--- src/rtl/enemy_wave_engine.sv ---
// Enemy-wave controller and sprite renderer.
// Each frame: erase every active enemy box, advance the enemies, redraw them
// through the sprite mask, then test the bottom edge. One pixel per clock
// goes to the VGA plot port. Frame timing is paced by a tick divider.
module enemy_wave_engine #(
  parameter int                         MAX_EN   = 10,
  parameter int                         SPR_W    = 5,
  parameter int                         SPR_H    = 5,
  parameter logic [SPR_W*SPR_H-1:0]     SPR_MASK = 25'h0047C84,
  parameter int                         SCREEN_H = 120,
  parameter int                         TICK_DIV = 1666667
) (
  input  logic                  clk,
  input  logic                  reset_n,
  input  logic                  start,
  input  logic [3:0]            enemy_count,
  input  logic [1:0]            flying_rate,
  input  logic [8*MAX_EN-1:0]   x_base,
  input  logic [MAX_EN-1:0]     destroy,
  output logic [7:0]            vga_x,
  output logic [7:0]            vga_y,
  output logic [2:0]            vga_colour,
  output logic                  vga_plot,
  output logic                  busy,
  output logic                  game_over
);

  localparam int SW = (MAX_EN > 1) ? $clog2(MAX_EN) : 1;
  localparam int RW = (SPR_H > 1) ? $clog2(SPR_H) : 1;
  localparam int CW = (SPR_W > 1) ? $clog2(SPR_W) : 1;
  localparam int PW = (SPR_W * SPR_H > 1) ? $clog2(SPR_W * SPR_H) : 1;
  localparam int TW = (TICK_DIV > 1) ? $clog2(TICK_DIV) : 1;

  localparam logic [2:0] S_IDLE  = 3'd0;
  localparam logic [2:0] S_ERASE = 3'd1;
  localparam logic [2:0] S_MOVE  = 3'd2;
  localparam logic [2:0] S_DRAW  = 3'd3;
  localparam logic [2:0] S_CHECK = 3'd4;
  localparam logic [2:0] S_WAIT  = 3'd5;
  localparam logic [2:0] S_OVER  = 3'd6;

  logic [2:0]        state_q;
  logic [SW-1:0]     slot_q;
  logic [RW-1:0]     row_q;
  logic [CW-1:0]     col_q;
  logic [PW-1:0]     pix_q;     // row*SPR_W+col, kept alongside row/col to index the mask
  logic [TW-1:0]     tick_q;
  logic [7:0]        y_q [MAX_EN];
  logic [MAX_EN-1:0] alive_q;
  logic [MAX_EN-1:0] pend_q;

  logic              scanning;
  logic              scan_last;
  logic [7:0]        sel_x;
  logic [7:0]        sel_y;
  logic              sel_alive;
  logic              edge_hit;
  logic [3:0]        n_clamped;
  logic [MAX_EN-1:0] alive_load;

  // Select the slot under the scan counters and evaluate the bottom-edge test.
  always_comb begin
    // NOTE: every always_comb output gets a default first so no path leaves it unassigned (no latch).
    sel_x     = '0;
    sel_y     = '0;
    sel_alive = 1'b0;
    edge_hit  = 1'b0;
    for (int i = 0; i < MAX_EN; i++) begin
      if (slot_q == SW'(i)) begin
        sel_x     = x_base[8*i +: 8];
        sel_y     = y_q[i];
        sel_alive = alive_q[i];
      end
      if (alive_q[i] && (10'(y_q[i]) + 10'(SPR_H) >= 10'(SCREEN_H)))
        edge_hit = 1'b1;
    end
  end

  // Wave size on start: clamp to the number of slots, enable the low n slots.
  always_comb begin
    n_clamped  = (enemy_count > 4'(MAX_EN)) ? 4'(MAX_EN) : enemy_count;
    alive_load = '0;
    for (int i = 0; i < MAX_EN; i++)
      alive_load[i] = (4'(i) < n_clamped);
  end

  assign scanning  = (state_q == S_ERASE) || (state_q == S_DRAW);
  assign scan_last = (slot_q == SW'(MAX_EN - 1)) && (row_q == RW'(SPR_H - 1)) &&
                     (col_q == CW'(SPR_W - 1));

  // Pixel port: coordinates only shown while scanning so idle outputs read 0.
  assign vga_plot   = scanning && sel_alive && ((state_q == S_ERASE) || SPR_MASK[pix_q]);
  assign vga_x      = scanning ? sel_x + 8'(col_q) : 8'd0;
  assign vga_y      = scanning ? sel_y + 8'(row_q) : 8'd0;
  assign vga_colour = (state_q == S_DRAW) ? 3'b111 : 3'b000;
  assign busy       = scanning || (state_q == S_MOVE) || (state_q == S_CHECK);
  assign game_over  = (state_q == S_OVER);

  // Frame sequencer, scan counters, enemy positions and pending destroys.
  always_ff @(posedge clk) begin
    // NOTE: sequential state uses non-blocking assignments only, so every register sees pre-edge values.
    if (!reset_n) begin
      state_q <= S_IDLE;
      slot_q  <= '0;
      row_q   <= '0;
      col_q   <= '0;
      pix_q   <= '0;
      tick_q  <= '0;
      alive_q <= '0;
      pend_q  <= '0;
      // NOTE: the position array is a handful of flops, not a RAM, so it is reset like any register.
      for (int i = 0; i < MAX_EN; i++) y_q[i] <= '0;
    end else begin
      // Destroy requests latch in any state; inactive slots cannot hold one.
      pend_q <= pend_q | (destroy & alive_q);
      case (state_q)
        S_IDLE, S_OVER: begin
          if (start) begin
            state_q <= S_DRAW;
            alive_q <= alive_load;
            pend_q  <= '0;
            slot_q  <= '0;
            row_q   <= '0;
            col_q   <= '0;
            pix_q   <= '0;
            for (int i = 0; i < MAX_EN; i++) y_q[i] <= '0;
          end
        end
        S_ERASE, S_DRAW: begin
          if (scan_last) begin
            state_q <= (state_q == S_ERASE) ? S_MOVE : S_CHECK;
            slot_q  <= '0;
            row_q   <= '0;
            col_q   <= '0;
            pix_q   <= '0;
          end else if (col_q == CW'(SPR_W - 1)) begin
            col_q <= '0;
            if (row_q == RW'(SPR_H - 1)) begin
              row_q  <= '0;
              pix_q  <= '0;
              slot_q <= slot_q + 1'b1;
            end else begin
              row_q <= row_q + 1'b1;
              pix_q <= pix_q + 1'b1;
            end
          end else begin
            col_q <= col_q + 1'b1;
            pix_q <= pix_q + 1'b1;
          end
        end
        S_MOVE: begin
          // Destroyed enemies respawn at the top; the rest fall by flying_rate.
          for (int i = 0; i < MAX_EN; i++) begin
            if (alive_q[i]) begin
              if (pend_q[i]) y_q[i] <= '0;
              else           y_q[i] <= y_q[i] + 8'(flying_rate);
            end
          end
          pend_q  <= destroy & alive_q;
          state_q <= S_DRAW;
        end
        S_CHECK: begin
          state_q <= edge_hit ? S_OVER : S_WAIT;
          tick_q  <= '0;
        end
        S_WAIT: begin
          if (tick_q == TW'(TICK_DIV - 1)) state_q <= S_ERASE;
          else                             tick_q  <= tick_q + 1'b1;
        end
        default: state_q <= S_IDLE;
      endcase
    end
  end

endmodule

--- config.mk ---
export PLATFORM = ihp-sg13g2
export DESIGN_NAME = enemy_wave_engine
export DESIGN_NICKNAME = d
export VERILOG_FILES = /design/src/rtl/enemy_wave_engine.sv
export SDC_FILE = /design/constraint.sdc
export NUM_CORES = 1
export LEC_CHECK = 0
export BUFFER_PORTS_ARGS = -buffer_cell sg13g2_buf_4
export CORE_UTILIZATION = 35
export CTS_BUF_LIST = sg13g2_buf_16
export DETAILED_ROUTE_END_ITERATION = 6
export PLACE_DENSITY = 0.6
export RECOVER_POWER = 100
export REMOVE_ABC_BUFFERS = 1
export SYNTH_ARGS = -nofsm -noshare
export SYNTH_HDL_FRONTEND = slang
export SYNTH_SLANG_ARGS = --single-unit
--- constraint.sdc ---
create_clock -name clk -period 1.91 [get_ports clk]
set_input_delay 0 -clock clk [delete_from_list [all_inputs] [get_ports clk]]
set_output_delay 0 -clock clk [all_outputs]
set_load 0.1 [all_outputs]
==> results of run 1 <==
-- metal layers --
metal   wire, um  share of wire (%)
Metal2     25300                 54
Metal3     19490                 42
Metal4      1627                3.5
Metal5       106               0.23
-- final cells by class --
type	instances	share of cell area, %
clock buffers	49	9.301
repair buffers	299	14.93
flip-flops and latches	140	28.72
inverters	37	0.8807
tie cells	140	4.252
multi-input cells	1000	41.64
clock inverters	12	0.2733
-- state kept, by name, summed over array words and instances (netlist names), named ones only --
register,cells
y_q,80
state_q,3
alive_q,10
col_q,3
slot_q,4
row_q,3
pix_q,5
tick_q,21
pend_q,10
-- cell usage after synthesis, types with 2 or more instances --
library cell / instances / area, um^2
a21o_1: 11 / 139.7
a21oi_1: 93 / 843.7
a221oi_1: 22 / 319.3
a22oi_1: 39 / 423.1
and2_1: 38 / 344.7
and3_1: 15 / 190.5
and4_1: 2 / 29.03
buf_1: 81 / 587.9
buf_16: 5 / 226.8
buf_2: 17 / 154.2
buf_4: 7 / 101.6
dfrbpq_1: 140 / 6858
inv_1: 33 / 179.6
inv_2: 3 / 21.77
mux2_1: 29 / 526.2
mux4_1: 5 / 190.5
nand2_1: 131 / 950.7
nand2b_1: 20 / 181.4
nand3_1: 58 / 526.2
nand3b_1: 26 / 330.2
nand4_1: 17 / 185.1
nor2_1: 196 / 1422
nor2_2: 3 / 32.66
nor2b_1: 26 / 235.9
nor2b_2: 3 / 38.10
nor3_1: 20 / 181.4
nor3_2: 4 / 65.32
nor4_1: 5 / 54.43
o21ai_1: 128 / 1161
or2_1: 14 / 127.0
or3_1: 2 / 25.40
xnor2_1: 51 / 740.3
xor2_1: 40 / 580.6
-- stage by stage --
step                cell area [um^2]  util, %
finish                         23900    47.30
global route                   23900    47.30
global placement               20730    41.03
detailed placement             20730    41.03
floorplan                      17960        -
CTS                            23750    46.99
-- where the power goes --
group	internal, mW	switching (mW)
Combinational	0.416	0.631
Clock	3.73	1.33
Sequential	4.11	0.106
Total	8.26	2.06
-- timing repair --
| item | CTS | global route |
|---|---|---|
| endpoints found under the hold margin | 18 | 0 |
| pin swaps | 21 | 21 |
| endpoints found under the setup margin | 14 | 14 |
| hold buffers | 17 | 0 |
| gates resized for setup | 47 | 21 |
| setup buffers | 26 | 10 |
-- cells by family (layout without fill, tap and decap cells) --
group	Yosys count	after routing
AOI/OAI and AO/OA	294	294
xor gates and xnor gates	91	91
buffers and inverters	148	397
DFF	140	140
muxes	34	34
other	1	140
and+or+nand+nor	581	581
-- final timing paths --
kind | endpoint | start | cells after the start
hold / removal | y_q[4][1] | flying_rate[1] | 4
setup reg to reg | y_q[8][7] | state_q[1] | 10
hold reg to reg | tick_q[14] | tick_q[14] | 2
setup / recovery | vga_x[7] | slot_q[1] | 11
-- worst max-delay path, delay by kind of cell, from the launching register on --
family,cells,cell delay (ns)
compound gates,4,0.53
buf+inv,3,0.35
flops,1,0.24
mux,3,0.50
simple gates,1,0.16
==> impl_summary.md, run 1 <==
STA
The top achievable clock speed is 488.2 MHz. On the final layout, the worst clock skew is 0.005884 ns. For the pin with the worst max-slew slack, the measured transition is 0.4866 ns. Setup repair after global routing could not meet its margin everywhere. Setup violations remaining at the end of the flow were counted as 10. The count of final max-slew check failures is 0. The number of max-fanout violations in the final report came to 1. The post-route fraction of the period consumed by the critical path is 107.3%.

For the final routed database, the setup TNS stands at -0.8807 ns. The count of final hold-check violations came to 0. The worst hold slack is 0.03053 ns. Headroom to the max-slew limit came out at 80.59%. For the finished layout, the period the worst path requires is 2.048 ns.

The final critical-path setup slack is -0.1385 ns.

Worst setup path
In this run the worst path has a maximum fanout of 7. The worst setup path is captured at a primary output. The cell at the slowest stage of the critical path is dfrbpq_2.

The register-to-register setup slack is 0.15 ns. The data arrival time of the critical path is between 2 and 2.5 ns. For this run, the slowest stage of the critical path takes 0.24 ns. The cell that appears most often on the critical path is mux2_1. STA classifies the critical path startpoint as a flip-flop.

Walking the worst path, the cells encountered are buf_8 -> mux2_1 -> mux2_1 -> a221oi_1 -> buf_2 -> a21o_1 -> o21ai_1 -> o21ai_1 -> or3_1 -> mux2_1 -> buf_8. The required time of the critical path is 1.91 ns. The class of the most critical setup path is reg2out.

Status
The final reports fail on max-fanout violations, negative setup slack. The flow ran to the end, but the final reports show violations.

Logic synthesis
The xor-xnor portion of the synthesized cell area is 7.319%. The mapped netlist covers 18050 um^2. The largest family of logic cells by synthesized area is simple AND/OR/NAND/NOR gates. After technology mapping, the gate count stands at 1289. The synthesized-area fraction occupied by and/or/nand/nor cells is 27.35%. In the synthesized netlist the dominant register cell turns out to be dfrbpq_1. The share of the yosys chip area belonging to registers is 38.00%.

The mean cell area of the mapped netlist is 14.00 um^2. The post-synthesis compound-gate area fraction is 16.08%. In the synthesized netlist, mux cells make up 3.971% of the area. After synthesis the netlist holds a flip-flop and latch count of 140. The synthesis warning total is 1.

The distinct cell type count of the synthesized netlist is 38.

Finish
Compared with the post-synthesis result, the final layout area differs by 32.41%. The most common cell after layout, fill and taps aside is nor2_1. 0 antenna diodes ended up in the layout. The sequential cells in the finished layout cover a total of 6864 um^2. The footprint of the multi-input gates is 9952 um^2. Leaving out fill and tap cells, the most frequent cells in the layout are 188 x nor2_1, 140 x tiehi, 137 x dfrbpq_1, 131 x nand2_1, 128 x o21ai_1. The share of post-route cells with drive strength above 1 is 14.49%. The finished layout holds between 1500 and 2000 standard cells, fillers aside.

The final layout contains 1766 nets. The total of fill cells in the finished design is between 2000 and 3000.

Placed design
In this run, placement finished with an instance count of 1565. The half-perimeter wire length of the detailed placement result is approximately 37 mm. The congestion estimate from routability-driven global placement came to around 0.51.

Port buffering added 120 buffers. Timing analysis after detailed placement gives a worst setup slack of 0.002266 ns.

GRT
Entering global routing, the biggest net connects 17 pins. The Metal2 usage is 22.67%. The total congestion overflow is 0. In this run the most used layer during global routing was Metal2.

The global-route total usage across every layer is just under 9%. The initial antenna violation count was 0. The wire length of the first global-routing pass is approximately 70 mm.

The number of global-route vias before repair was ~9800. The Metal3 usage in global routing is 13.62%. The Metal4 capacity usage during global routing is 0%.

Detailed routing
In this run, the number of DRC markers left after iteration 0 of detailed routing was between 400 and 500. Dividing the detail-routed via count by the number of cells gives approximately 5.9. The pre-antenna-repair detailed-routing pass consisted of 4 iterations. The average detailed-routed wire length per instance is 27.74 um. The overall via count from detail_route is between 9000 and 10000. The final wirelength is 46.52 mm. The count of unresolved DRC violations after routing is 0. The count of nets left with antenna violations once routing finished came out at 0.

Clock tree
The buffer depth of the longest clock path is 3. The number of H-tree branching levels is 5. Clock tree synthesis found a total of 140 sinks. The cell sitting at the root of the clock tree is a buf_16.

TritonCTS built the clock tree. In this run, CTS created clock tree buffers numbering 49. The clock reaches the later pin of the worst-skew pair after 0.29 ns. The clock transition at the register clock pins on the worst setup and hold paths after CTS is 0.02 ns.

Power
The completed layout was analyzed and its total power is 10.32 mW. VDD sags by at most 0.01142 V. Summed over all cells, the static leakage comes to ~1800 nW. Power spread over the standard cell area amounts to 431.9 nW/um^2.

Die
The floorplan has 59 rows. The region available for standard cell placement spans 50530 um^2. The y dimension of the die is 262.1 um. For this configuration, the core starts out at a cell density of 35.72%. The flow inserted 0 tap cells.

The area of the die is just under 70000 um^2. For this design the top-level I/O count stands at 121. From left edge to right edge, the die measures 262.1 um.

Hold path
The path class of the tightest hold or removal check is in2reg.

Flow run
Max-cap violations in this run came to 0.
Power figures use the tool's default switching activity.
==> run 2, diff against run 1 <==
--- a/config.mk
+++ b/config.mk
@@ -5,10 +5,11 @@
 export SDC_FILE = /design/constraint.sdc
 export NUM_CORES = 1
 export LEC_CHECK = 0
-export BUFFER_PORTS_ARGS = -buffer_cell sg13g2_buf_4
+export BUFFER_PORTS_ARGS = -buffer_cell sg13g2_buf_2
 export CORE_UTILIZATION = 35
 export CTS_BUF_LIST = sg13g2_buf_16
 export DETAILED_ROUTE_END_ITERATION = 6
+export GPL_TIMING_DRIVEN = 0
 export PLACE_DENSITY = 0.6
 export RECOVER_POWER = 100
 export REMOVE_ABC_BUFFERS = 1
==> run 2 against run 1 <==
Effect of this change: core utilization is essentially flat; the flow still finishes with violations (max-fanout violations, negative setup slack); power hardly changed; largest cell class unchanged; cell count up 0.42%.
==> impl_summary.md, run 2 (synthesis results as in run 1) <==
Worst setup path
In this run the worst setup path begins at slot_q[2]. The kind of end point of the critical path is a primary output. Following the worst setup path forward leads to its endpoint at vga_y[5]. The worst setup path is launched from a flip-flop. The class of the most critical setup path is reg2out.

The register-to-register setup slack is -0.11 ns (-0.26 ns). The required time of the critical path was 1.91 ns (about the same). The worst-case reg-to-reg path depth is 12 (+2). The worst-path maximum fanout was 8 (+1). The worst register-to-register path begins at state_q[1]. The data arrival time of the critical path is 2.10 ns (+0.05 ns).

Clock tree
The number of H-tree branching levels is 5 (unchanged). The clock insertion delay at the later pin of the skew report is 0.29 ns (about the same). The number of buffers created by CTS came to 49 (unchanged).

TritonCTS built the clock tree. The clock transition at the register clock pins on the worst setup and hold paths after CTS is 0.02 ns (about the same). The TritonCTS sink count was 140 (unchanged). The cell at the root of the clock tree is buf_16.

The buffer depth of the longest clock path was 3 (unchanged).

STA
The number of max-fanout violations in the final report came to 1 (unchanged). The count of final max-slew check failures is 0 (unchanged). The count of final hold-check violations is 0 (unchanged). The final critical-path setup slack is -0.1872 ns (-0.04872 ns). The post-route fraction of the period consumed by the critical path came to 109.8% (+2.6 points). The transition time of the tightest slew-check pin is 0.4281 ns (-0.05853 ns).

Setup repair after global routing could not meet its margin everywhere. The clock skew was 0.006306 ns (+0.0004218 ns). The total setup violations reported at the end of the flow came to 52 (+42). The worst max-slew margin expressed relative to the limit came to 82.93% (+2.3 points). The final critical path time including I/O delays and setup came to 2.097 ns (+0.04872 ns). The top achievable clock speed is 476.8 MHz (-2.3%).

Finish
y_q holds more flip-flops than any other register. The area added between synthesis and finish is 32.42% (about the same). The final instance area was 23900 um^2 (about the same).

Leaving out fill and tap cells, the most frequent cell in the layout is nor2_1. The number of flip-flops under the largest register name is 80 (unchanged). The total of fill cells in the finished design is 3034 (+1.8%).

The count of inserted antenna diode cells is 0 (unchanged). The largest registers in the layout are y_q: 80 flops, tick_q: 21 flops. The library cells used most frequently in the layout, excluding fill and tap cells, are 186 x nor2_1, 140 x tiehi, 136 x dfrbpq_1, 130 x buf_2, 129 x nand2_1. The footprint of the multi-input gates came to 9994 um^2 (+0.42%).

The register area was 6866 um^2 (about the same). The number of nets in the finished design is 1773 (+0.40%). The utilization of the core after routing is 47.30% (about the same). The share of post-route cells with drive strength above 1 came to 16.81% (+2.3 points).

Placed design
The half-perimeter wire length of the detailed placement result is 36.71 mm (-1.5%). The quantity of I/O buffers inserted on ports is 120 (unchanged). The instance area at placement is 19680 um^2 (-5.1%).

The routability-driven placement congestion ratio is 0.4705 (-8.6%).

Flow run
The max capacitance violation total is 0 (unchanged).

Power
The largest voltage drop on the vdd net is 0.008941 V (-22%). The power density of the placed cells came to 431.5 nW/um^2 (about the same). The post-route total power was 10.31 mW (about the same). The static leakage came to 1816 nW (-0.47%).

GRT
The global-route total usage across every layer is 9.055% (+0.21 points). The wire length of the first global-routing pass is 71.58 mm (+2.4%). The number of global-route vias before repair is 9970 (+1.9%). The initial antenna violation count came to 0 (unchanged). The total congestion overflow is 0 (unchanged).

The maximum number of pins on one net before global-route repair is 17 (unchanged).

Die
The area of the die is 68690 um^2 (unchanged). The boundary pin count is 121 (unchanged). The placeable core area came to 50530 um^2 (unchanged). The initial core utilization is 35.72% (unchanged). The number of well taps came to 0 (unchanged). The number of cell rows came to 59 (unchanged). The die outline width is 262.1 um (unchanged). The y dimension of the die is 262.1 um (unchanged).

Status
The final reports fail on max-fanout violations, negative setup slack. The run finished, with violations left.

Detailed routing
The overall via count from detail_route was 10183 (+2.5%). The count of unresolved DRC violations after routing is 0 (unchanged). The average detailed-routed wire length per instance is 28.64 um (+3.2%). The final wirelength is 48.22 mm (+3.7%).

The vias per cell was 6.047 (+2.1%). The number of iterations in the first detailed-routing pass is 5 (+1). The number of DRC violations after detailed-routing iteration 0 is 770 (+54%).

The post-route antenna net violation count was 0 (unchanged).

Hold path
The min-delay analysis places its worst path in the category in2reg.
[run 2: cell count changes in the layout (fill, tap and decap cells not counted), moves of 3 or more]
cell     delta
buf_1      -19
buf_2     +102
buf_8      +10
nor2b_1     -3
nor2b_2     +3
buf_16      +6
buf_4      -90
[run 2: worst min path at each step]
| stage | startpoint | to | depth (start not counted) |
|---|---|---|---|
| floorplan | reset_n | state_q[1] | 2 |
| global placement | destroy[4] | pend_q[4] | 3 |
| detailed placement | destroy[5] | pend_q[5] | 3 |
| CTS | flying_rate[1] | y_q[8][1] | 5 |
| global route | flying_rate[1] | y_q[8][1] | 5 |
| finish | flying_rate[1] | y_q[8][1] | 5 |
[run 2: per-stage QoR]
stage,setup TNS [ns],setup WS [ns],std cells,hold WS (ns)
after floorplan,-8.566,-0.7795,1317,0.08553
after global placement,-17.99,-1.120,1437,0.1858
after detailed placement,-21.27,-0.6773,1523,0.1919
after CTS,-0.9113,-0.1470,1668,0.09592
after global routing,-15.15,-0.2999,1684,0.1198
final,-3.495,-0.1872,1684,0.08961
[run 2: metal layers]
layer	track usage [%]	vias to the layer above	routed length (um)
Metal5	0	-	52
Metal4	0.5527	7	3186
Metal1	-	5156	-
Metal2	23.23	4599	25350
Metal3	13.50	421	19640
[run 2: critical path: stages (launching register included)]
cell and delay (ns):
dfrbpq_2 0.20, buf_8 0.08, buf_8 0.08, nor2_2 0.06, buf_8 0.08, and2_2 0.11
buf_8 0.09, a221oi_1 0.23, nand4_1 0.20, buf_1 0.13, o21ai_1 0.06, a221oi_1 0.06
buf_2 0.11, xnor2_1 0.11, nor2_2 0.08, buf_8 0.12
[run 2: final cells by class]
cell class	instances	share of cell area [%]
multi-input cells	1000	41.82
flip-flops and latches	140	28.73
repair buffers	306	14.74
clock buffers	49	9.300
tie cells	140	4.251
inverters	37	0.8882
clock inverters	12	0.2733
[run 2: report_power, final]
group	switching, mW	internal, mW
clock network	1.33	3.73
logic	0.647	0.390
registers	0.0992	4.11
[run 2: what timing repair did]
| action | CTS | global route |
|---|---|---|
| gates resized for setup | 129 | 46 |
| endpoints found under the hold margin | 16 | 0 |
| setup buffers | 73 | 20 |
| pin swaps | 35 | 30 |
| hold buffers | 15 | 0 |
| setup endpoints to repair | 95 | 46 |
==> run 3, diff against run 2 <==
--- a/config.mk
+++ b/config.mk
@@ -7,7 +7,7 @@
 export LEC_CHECK = 0
 export BUFFER_PORTS_ARGS = -buffer_cell sg13g2_buf_2
 export CORE_UTILIZATION = 35
-export CTS_BUF_LIST = sg13g2_buf_16
+export CTS_BUF_LIST = sg13g2_buf_4 sg13g2_buf_8
 export DETAILED_ROUTE_END_ITERATION = 6
 export GPL_TIMING_DRIVEN = 0
 export PLACE_DENSITY = 0.6
==> run 3 against run 2 <==
Effect of this change: the run still ends with max-fanout violations, negative setup slack unresolved; cell count up 0.18%; first-iteration DRC count up 1.4%; non-clock buffer count up 3; clock-buffer cell count unchanged; core utilization down 2.1 points.
==> impl_summary.md, run 3 (synthesis results as in run 1) <==
Detailed routing
The wire length on Metal3 was 19.53 mm (-0.54%). The number of DRC violations after detailed-routing iteration 0 was 781 (+1.4%). The overall via count from detail_route came to 10127 (-0.55%). The count of unresolved DRC violations after routing is 0 (unchanged). The number of iterations in the first detailed-routing pass is 7 (+2). The final wirelength came to 47.82 mm (-0.84%). The average detailed-routed wire length per instance is 28.34 um (-1.0%). The vias per cell is 6.003 (-0.73%). Routed signal wires occupy layers up through Metal5. The post-route antenna net violation count is 0 (unchanged). The Metal2 routed wirelength after detailed routing is 25.15 mm (-0.78%). The Metal4 routed wirelength is 3.100 mm (-2.7%).

STA
Setup repair after global routing could not meet its margin everywhere. The clock skew is 0.007286 ns (+0.0009797 ns). The number of max-fanout violations in the final report is 1 (unchanged).

The worst max-slew margin expressed relative to the limit is 83.06% (+0.13 points). The top achievable clock speed was 474.5 MHz (-0.48%). The setup TNS came to -2.950 ns (+0.5454 ns). The total setup violations reported at the end of the flow is 47 (-9.6%). The count of final hold-check violations is 0 (unchanged). The final critical path time including I/O delays and setup is 2.107 ns (+0.01018 ns). The transition time of the tightest slew-check pin came to 0.4248 ns (-0.003315 ns). The final critical-path setup slack is -0.1974 ns (-0.01018 ns). The post-route fraction of the period consumed by the critical path is 110.3% (+0.53 points). The worst hold slack is 0.06619 ns (-0.02342 ns).

The count of final max-slew check failures is 0 (unchanged).

Die
The area of the die came to 68690 um^2 (unchanged). The y dimension of the die is 262.1 um (unchanged). The placeable core area is 50530 um^2 (unchanged). The number of well taps is 0 (unchanged). The number of cell rows was 59 (unchanged). The die outline width is 262.1 um (unchanged). The initial core utilization is 35.72% (unchanged). The boundary pin count came to 121 (unchanged).

Finish
The number of nets in the finished design is 1776 (+0.17%). The non-filler instance count after layout came to 1687 (+0.18%). The count of inserted antenna diode cells is 0 (unchanged). The number of flip-flops under the largest register name was 80 (unchanged). The largest register by flop count is y_q. The most common cell after layout, fill and taps aside is nor2_1. Leaving out fill and tap cells, the most frequent cells in the layout are 183 x nor2_1, 140 x tiehi, 136 x dfrbpq_1, 131 x buf_2, 129 x nand2_1.

The largest registers in the layout are y_q: 80 flops, tick_q: 21 flops. The final instance area is 22860 um^2 (-4.4%). The share of post-route cells with drive strength above 1 is 17.25% (+0.44 points). Relative to the synthesized area, the layout overhead comes to 26.64%. The utilization of the core after routing is 45.23% (-2.1 points).

GRT
The maximum number of pins on one net before global-route repair was 17 (unchanged). The total congestion overflow is 0 (unchanged). The initial antenna violation count came to 0 (unchanged). The global-route total usage across every layer was 8.948% (-0.11 points). The number of global-route vias before repair came to 9887 (-0.83%). The wire length of the first global-routing pass is 70.78 mm (-1.1%).

Placed design
The half-perimeter wire length of the detailed placement result was 36.71 mm (unchanged). The number of placed instances with taps included came to 1523 (unchanged). The pre-CTS worst setup slack came to -0.6773 ns (unchanged). The quantity of I/O buffers inserted on ports is 120 (unchanged). The instance area at placement is 19680 um^2 (unchanged).

The routability-driven placement congestion ratio came to 0.4705 (unchanged).

Worst setup path
The kind of end point of the critical path is a primary output. The worst-case reg-to-reg path depth is 11 (-1). The class of the most critical setup path is reg2out.

The worst-path maximum fanout is 8 (unchanged). The required time of the critical path is 1.91 ns (about the same). The data arrival time of the critical path is 2.11 ns (about the same). STA classifies the critical path startpoint as a flip-flop.

Clock tree
The number of buffers created by CTS came to 49 (unchanged). The clock insertion delay at the later pin of the skew report was 0.31 ns (+0.02 ns). The clock transition at the register clock pins on the worst setup and hold paths after CTS is 0.03 ns (about the same). The cell at the root of the clock tree is buf_8. The TritonCTS sink count is 140 (unchanged). The TritonCTS clock tree is done. The buffer depth of the longest clock path is 3 (unchanged). The number of H-tree branching levels is 5 (unchanged).

Hold path
The count of cells along the worst hold path was 5 (unchanged). The path category of the worst min-delay check is in2reg.

Status
The final reports fail on max-fanout violations, negative setup slack. The run finished, with violations left.

Power
The post-route total power is 8.150 mW (-21%). The power density of the placed cells is 356.6 nW/um^2 (-17%). The largest voltage drop on the vdd net is 0.009408 V (+5.2%). The static leakage is 1841 nW (+1.4%).

Flow run
The max capacitance violation total is 0 (unchanged).
## run 3: path summary, 6_finish.rpt
check	start	endpoint	slack [ns]
min reg2reg	tick_q[14]	tick_q[14]	0.28
min	flying_rate[1]	y_q[8][1]	0.07
max reg2reg	state_q[1]	row_q[2]	-0.12
max	slot_q[3]	vga_y[5]	-0.20
## run 3: where the power goes
part,switching (mW),total [mW],internal (mW)
clock,1.02,2.92,1.89
combinational,0.645,1.03,0.383
sequential,0.0983,4.20,4.11
## run 3: cell type report
type                       instances  area [um^2]
clock buffer                      49         1156
clock inverter                    12        65.32
fill                            3139        27670
inverter                          37        212.3
multi-input combinational       1000        10030
sequential                       140         6866
tie                              140         1016
timing repair buffer             309         3507
## run 3: what timing repair did
| item | CTS | global route |
|---|---|---|
| hold endpoints to repair | 18 | 0 |
| hold buffers | 15 | 0 |
| resized for setup | 136 | 47 |
| setup endpoints to repair | 96 | 48 |
| pin swaps | 35 | 31 |
| cloned | 0 | 0 |
| setup buffers | 62 | 31 |
## run 3: metal layers
metal	up-vias	GRT usage [%]
Metal1	5155	-
Metal2	4567	23.07
Metal3	403	13.39
Metal4	2	0.3643
Metal5	-	0
## run 3: worst max-delay path, cell delays in order, from the launching register on
cell	delay, ns
dfrbpq_2	0.22
buf_8	0.11
buf_8	0.09
nor2b_2	0.10
and2_2	0.11
buf_8	0.08
a221oi_1	0.23
nand4_1	0.20
buf_1	0.12
o21ai_1	0.05
a221oi_1	0.06
buf_2	0.12
xnor2_1	0.11
nor2_2	0.08
buf_8	0.12
